===== src/rtl/grf_multiport.sv =====
// Multi-read-port general register file with optional write-to-read forwarding,
// register 0 hardwired to zero, and a valid/ready commit-log FIFO of every write.
module grf_multiport #(
  parameter int DATA_W    = 32,
  parameter int ADDR_W    = 5,
  parameter int NUM_RD    = 2,
  parameter int BYPASS    = 1,
  parameter int LOG_DEPTH = 8,
  parameter int PC_W      = 32
) (
  input  logic                       clk,
  input  logic                       reset,
  input  logic [PC_W-1:0]            pc,
  input  logic [NUM_RD*ADDR_W-1:0]   raddr,
  output logic [NUM_RD*DATA_W-1:0]   rdata,
  input  logic                       we,
  input  logic [ADDR_W-1:0]          waddr,
  input  logic [DATA_W-1:0]          wdata,
  output logic                       log_valid,
  input  logic                       log_ready,
  output logic [PC_W-1:0]            log_pc,
  output logic [ADDR_W-1:0]          log_addr,
  output logic [DATA_W-1:0]          log_data,
  output logic [$clog2(LOG_DEPTH):0] log_count,
  output logic [15:0]                log_drop
);

  localparam int NUM_REGS = 2 ** ADDR_W;
  localparam int PTR_W    = $clog2(LOG_DEPTH);
  localparam int CNT_W    = PTR_W + 1;

  typedef struct packed {
    logic [PC_W-1:0]   pc;
    logic [ADDR_W-1:0] addr;
    logic [DATA_W-1:0] data;
  } log_entry_t;

  // ---------------------------------------------------------------------------
  // Architectural registers
  // ---------------------------------------------------------------------------
  logic [DATA_W-1:0] regs [NUM_REGS];

  // NOTE: the register array is reset element by element because its contents
  // are architecturally visible after reset; the log storage below is not.
  always_ff @(posedge clk or negedge reset) begin
    if (!reset) begin
      for (int i = 0; i < NUM_REGS; i++) begin
        // NOTE: sequential state uses non-blocking assignment so every flop
        // samples pre-edge values regardless of process ordering.
        regs[i] <= '0;
      end
    end else if (we && (waddr != '0)) begin
      regs[waddr] <= wdata;
    end
  end

  // Zero-latency reads; index 0 wins over forwarding so r0 can never be non-zero.
  always_comb begin
    // NOTE: a full default before the loop keeps every bit assigned on every
    // path, so no latch is inferred.
    rdata = '0;
    for (int k = 0; k < NUM_RD; k++) begin
      if (raddr[k*ADDR_W +: ADDR_W] == '0) begin
        rdata[k*DATA_W +: DATA_W] = '0;
      end else if ((BYPASS != 0) && we && (waddr == raddr[k*ADDR_W +: ADDR_W])) begin
        rdata[k*DATA_W +: DATA_W] = wdata;
      end else begin
        rdata[k*DATA_W +: DATA_W] = regs[raddr[k*ADDR_W +: ADDR_W]];
      end
    end
  end

  // ---------------------------------------------------------------------------
  // Commit-log FIFO
  // ---------------------------------------------------------------------------
  log_entry_t       log_mem [LOG_DEPTH];
  logic [PTR_W-1:0] wr_ptr;
  logic [PTR_W-1:0] rd_ptr;
  logic             full;
  logic             pop;
  logic             push_ok;
  logic             drop;
  log_entry_t       head;

  assign log_valid = (log_count != '0);
  assign full      = (log_count == CNT_W'(LOG_DEPTH));
  assign pop       = log_valid && log_ready;
  // A full FIFO still accepts a push when the head leaves on the same edge.
  assign push_ok   = we && (!full || pop);
  assign drop      = we && full && !pop;

  // Entry storage only; occupancy tracking decides which slots are meaningful.
  always_ff @(posedge clk) begin
    if (push_ok) begin
      log_mem[wr_ptr] <= '{pc: pc, addr: waddr, data: wdata};
    end
  end

  always_ff @(posedge clk or negedge reset) begin
    if (!reset) begin
      wr_ptr    <= '0;
      rd_ptr    <= '0;
      log_count <= '0;
      log_drop  <= '0;
    end else begin
      if (push_ok) begin
        wr_ptr <= wr_ptr + PTR_W'(1);
      end
      if (pop) begin
        rd_ptr <= rd_ptr + PTR_W'(1);
      end
      case ({push_ok, pop})
        2'b10:   log_count <= log_count + CNT_W'(1);
        2'b01:   log_count <= log_count - CNT_W'(1);
        default: log_count <= log_count;
      endcase
      if (drop && (log_drop != 16'hFFFF)) begin
        log_drop <= log_drop + 16'd1;
      end
    end
  end

  // Head is a pure function of rd_ptr, so it holds steady while stalled.
  assign head     = log_mem[rd_ptr];
  assign log_pc   = head.pc;
  assign log_addr = head.addr;
  assign log_data = head.data;

endmodule


===== config.mk =====
export PLATFORM = asap7
export DESIGN_NAME = grf_multiport
export DESIGN_NICKNAME = d
export VERILOG_FILES = /design/src/rtl/grf_multiport.sv
export SDC_FILE = /design/constraint.sdc
export NUM_CORES = 2
export LEC_CHECK = 0
export BUFFER_PORTS_ARGS = -buffer_cell BUFx4_ASAP7_75t_R
export CAP_MARGIN = 15
export CORE_ASPECT_RATIO = 2
export CORE_MARGIN = 1
export CORE_UTILIZATION = 40
export CORNER = BC
export CTS_CLUSTER_SIZE = 16
export DETAILED_ROUTE_END_ITERATION = 12
export RECOVER_POWER = 25
export SYNTH_ARGS = -nofsm -noshare
export SYNTH_HDL_FRONTEND = slang
export SYNTH_SLANG_ARGS = --single-unit

===== constraint.sdc =====
# times in ps, capacitances in fF
create_clock -name clk -period 270 [get_ports clk]
set_input_delay 0 -clock clk [delete_from_list [all_inputs] [get_ports clk]]
set_output_delay 0 -clock clk [all_outputs]
set_load 0.5 [all_outputs]

==> impl_metrics.json <==
{
  "totalPowerFinal_mw": 43.79,
  "status": "finished, violations left",
  "reg2reg_depth": 9,
  "seqPwrFrac_pct": 36.4,
  "synthesized_area_um2": 1300,
  "placeableCoreArea_um2": 3241,
  "holdPathEnd": "regs[775]$_DFFE_PN0P_",
  "global_route.usage.total_pct": 15.57,
  "sequential_cell_area_um2": 546.9,
  "grt_first_pass_wirelength_mm": 64.31,
  "layout-area-overhead-vs-synth_pct": 17.81,
  "ys_async_sr_fraction_pct": 64.84,
  "leading_cell_types_in_the_layout_fill_and_taps_excluded": "AO21x1_ASAP7_75t_R, NOR2x1_ASAP7_75t_R, DFFASRHQNx1_ASAP7_75t_R, TIEHIx1_ASAP7_75t_R, OA211x2_ASAP7_75t_R",
  "max-cap-violations": 0,
  "timing.hold.ws_ps": 19.85,
  "main_combinational_cell_family_by_area_after_synthesis": "compound AO/OA/AOI/OAI gates",
  "drive_gt1_share_pct": 30.22,
  "setup.worst_path.start_class": "flip-flop",
  "die_h_um": 82.63,
  "globalplace.congestion": 0.6550,
  "slew_headroom_pct": -15.52,
  "worst_clock_skew_ps": 13.33,
  "numPortBuffers": 236,
  "regToRegStartpoint": "log_count[2]$_DFFE_PN0P_",
  "floorplan.die_area_um2": 3497,
  "setup_violators_final": 134,
  "period_needed_ps": 317.6,
  "post_synth_and_or_nand_nor_area_fraction_pct": 22.29,
  "cts_tree": "built",
  "hold-path-cell-count": 7,
  "netlist-cell-type-count": 43,
  "drt-vias-per-instance": 8.451,
  "grt_pass1_vias": 92683,
  "ys_warn_count": 1,
  "maxClockFrequency_ghz": 3.149,
  "start_util_pct": 40.12,
  "num_vias": 107653,
  "most_frequent_standard_cell_in_the_layout_excluding_fill_and_tap_cells": "AO21x1_ASAP7_75t_R",
  "synth_xor_area_share_pct": 0.3207,
  "clkSlewWorstSetupHoldPaths_ps": 13,
  "internal_power_mw": 29.64,
  "combPwrFrac_pct": 42.9,
  "pwr_density_cell_nw_per_um2": 28590,
  "setup.worst_path.class": "flip-flop to output pin",
  "ctsHtreeMaxLevel": 3,
  "non_filler_instance_count_after_layout": 12739,
  "clk_latency_worst_skew_pair_ps": 99,
  "power_leakage_nw": 868.1,
  "setup_slack_on_the_worst_flop_to_flop_path_ps": -1,
  "totalWireLength_mm": 47.40,
  "endpoint_kind": "output pin",
  "first_pass_iters": 5,
  "sw_share_pct": 32.32,
  "required_ps": 270,
  "ys_ff_latch": 1570,
  "num_rows": 298,
  "post_synthesis_instance_total": 10031,
  "clk_root_buffer_cell": "BUFx16f_ASAP7_75t_R",
  "timing.final.ws_setup_ps": -47.60,
  "fin_setup_tns_ps": -4341,
  "filler_cell_count": 16027,
  "path_max_fanout": 2,
  "grt-ovfl-total": 0,
  "cts_inserted_buffers": 108,
  "pin_count": 237,
  "synth_compound_area_share_pct": 27.39,
  "insertedDiodeCount": 0,
  "rsz0062_at_grt": "yes",
  "failed_checks": "slew limit, setup timing",
  "cts-root-to-sink-buffers": 3,
  "finalHoldViolCount": 0,
  "sequential_area_share_after_synthesis_pct": 42.06,
  "numClockSinks": 1570,
  "r2r-end": "log_mem[7][42]$_DFFE_PP_",
  "grt_start_max_net_pins": 84,
  "hold_path_class": "input port to flip-flop",
  "syn-mean-instance-area_um2": 0.1296,
  "area_of_combinational_cells_with_multiple_inputs_um2": 653.5,
  "finalMaxSlewViolations": 63,
  "routedWlPerCell_um": 3.721,
  "worst-endpoint-arrival_ps": 318,
  "finalCritPeriodShare_pct": 117.6,
  "hold_path_startpoint": "wdata[7]",
  "floorplan.die.width_um": 42.32,
  "synth_fa_ha_area_share_pct": 0.01570,
  "tightest_slew_ps": 369.7,
  "synth_top_flop_cell": "DFFASRHQNx1_ASAP7_75t_R",
  "drt_iter0_markers": 3076,
  "power.switching_mw": 14.15,
  "post-route-drc-count": 0,
  "final_cell_area_um2": 1532,
  "num-nets-final": 12048,
  "peakVddDrop_v": 0.01354,
  "antenna_violating_nets_post_route": 0,
  "clock_power_share_pct": 20.7,
  "hpwl_mm": 30.68,
  "placedCellCount": 11644,
  "placed_area_um2": 1384
}
[how the worst max path moves through the flow]
stage	end	slack, ps	from
global placement	rdata[16]	8	raddr[0]
floorplan	log_mem[7][48]$_DFFE_PP_	40	log_count[0]$_DFFE_PN0P_
detailed placement	rdata[16]	10	raddr[0]
CTS	rdata[21]	-72	regs[149]$_DFFE_PN0P_
finish	rdata[16]	-48	regs[752]$_DFFE_PN0P_
global route	log_pc[6]	-63	rd_ptr[1]$_DFFE_PN0P_
[cell families after synthesis]
| logic type | after synthesis |
|---|---|
| AND/OR/NAND/NOR | 3290 |
| other | 1 |
| adder cells (fa/ha/maj) | 1 |
| AO/OA/AOI/OAI | 3497 |
| XOR/XNOR | 26 |
| buffers and inverters | 1646 |
| flip-flops | 1570 |
[state kept, by name, indices dropped and copies added (netlist names)]
name and flops:
log_count 4, log_drop 16, log_mem 552, rd_ptr 3, regs 992, wr_ptr 3
[power by group through the flow]
stage | sequential (mW) | combinational [mW] | clock [mW]
3_3_place_gp | 16.2 | 15.4 | 0
6_report | 16.0 | 18.8 | 9.04
3_5_place_dp | 16.2 | 15.5 | 0
4_1_cts | 15.9 | 18.4 | 9.09
5_1_grt | 16.1 | 19.4 | 9.34
2_1_floorplan | 15.9 | 12.8 | 0
[cell usage after synthesis (103+ instances only)]
cell type	instances	share of area (%)
AND2x2_ASAP7_75t_R	261	1.8
AND3x1_ASAP7_75t_R	103	0.69
AO21x1_ASAP7_75t_R	1980	13
BUFx2_ASAP7_75t_R	859	4.8
DFFASRHQNx1_ASAP7_75t_R	1018	30
DFFHQNx1_ASAP7_75t_R	552	12
INVx1_ASAP7_75t_R	668	2.2
NAND2x1_ASAP7_75t_R	853	5.7
NOR2x1_ASAP7_75t_R	1601	11
OA211x2_ASAP7_75t_R	863	7.7
OA21x2_ASAP7_75t_R	250	2.0
OAI21x1_ASAP7_75t_R	135	1.2
OR2x2_ASAP7_75t_R	178	1.2
OR3x1_ASAP7_75t_R	192	1.3
[through the flow]
stage               setup WS [ps]  util (%)
floorplan                   40.16         -
global placement            8.500     42.69
detailed placement          10.31     42.69
CTS                        -72.20     47.00
global route               -62.84     47.27
finish                     -47.60     47.27
[worst max-delay path, cell delays in order, from the launching register on]
cell and delay (ps):
DFFASRHQNx1_ASAP7_75t_R 48, NOR2x1_ASAP7_75t_R 12, AO21x1_ASAP7_75t_R 17, AO32x1_ASAP7_75t_R 21, OA211x2_ASAP7_75t_R 23, OR5x1_ASAP7_75t_R 37
OA211x2_ASAP7_75t_R 34, BUFx6f_ASAP7_75t_R 15
[repair_timing]
item	in CTS	in global routing
gates resized for setup	518	51
cloned	59	11
setup endpoints to repair	133	201
pin swaps	390	211
hold buffers	581	0
hold endpoints to repair	2586	0
setup buffers	224	90
[routing by layer]
metal  wire (µm)  track usage (%)  vias up  part of all wire [%]
M5          2784            5.795       58                   5.9
M6            51          0.07585       48                  0.11
M2         13490            30.04    60817                    28
M7           221           0.6005        -                  0.47
M3         25310            35.56     8874                    53
M4          5544            3.535     1214                    12
M1             -                -    36642                     -
[final cells by class]
cell class                      count  share of cell area, %
Timing Repair inverter              1               0.009517
Clock buffer                      130                  3.183
Tap cell                          746                  1.420
Clock inverter                      9                 0.2427
Inverter                          672                  1.943
Tie cell                         1018                  2.907
Timing Repair Buffer             1776                  11.94
Sequential cell                  1570                  35.70
Multi-Input combinational cell   6817                  42.66
No activity file was read; power rests on OpenSTA's default activity.
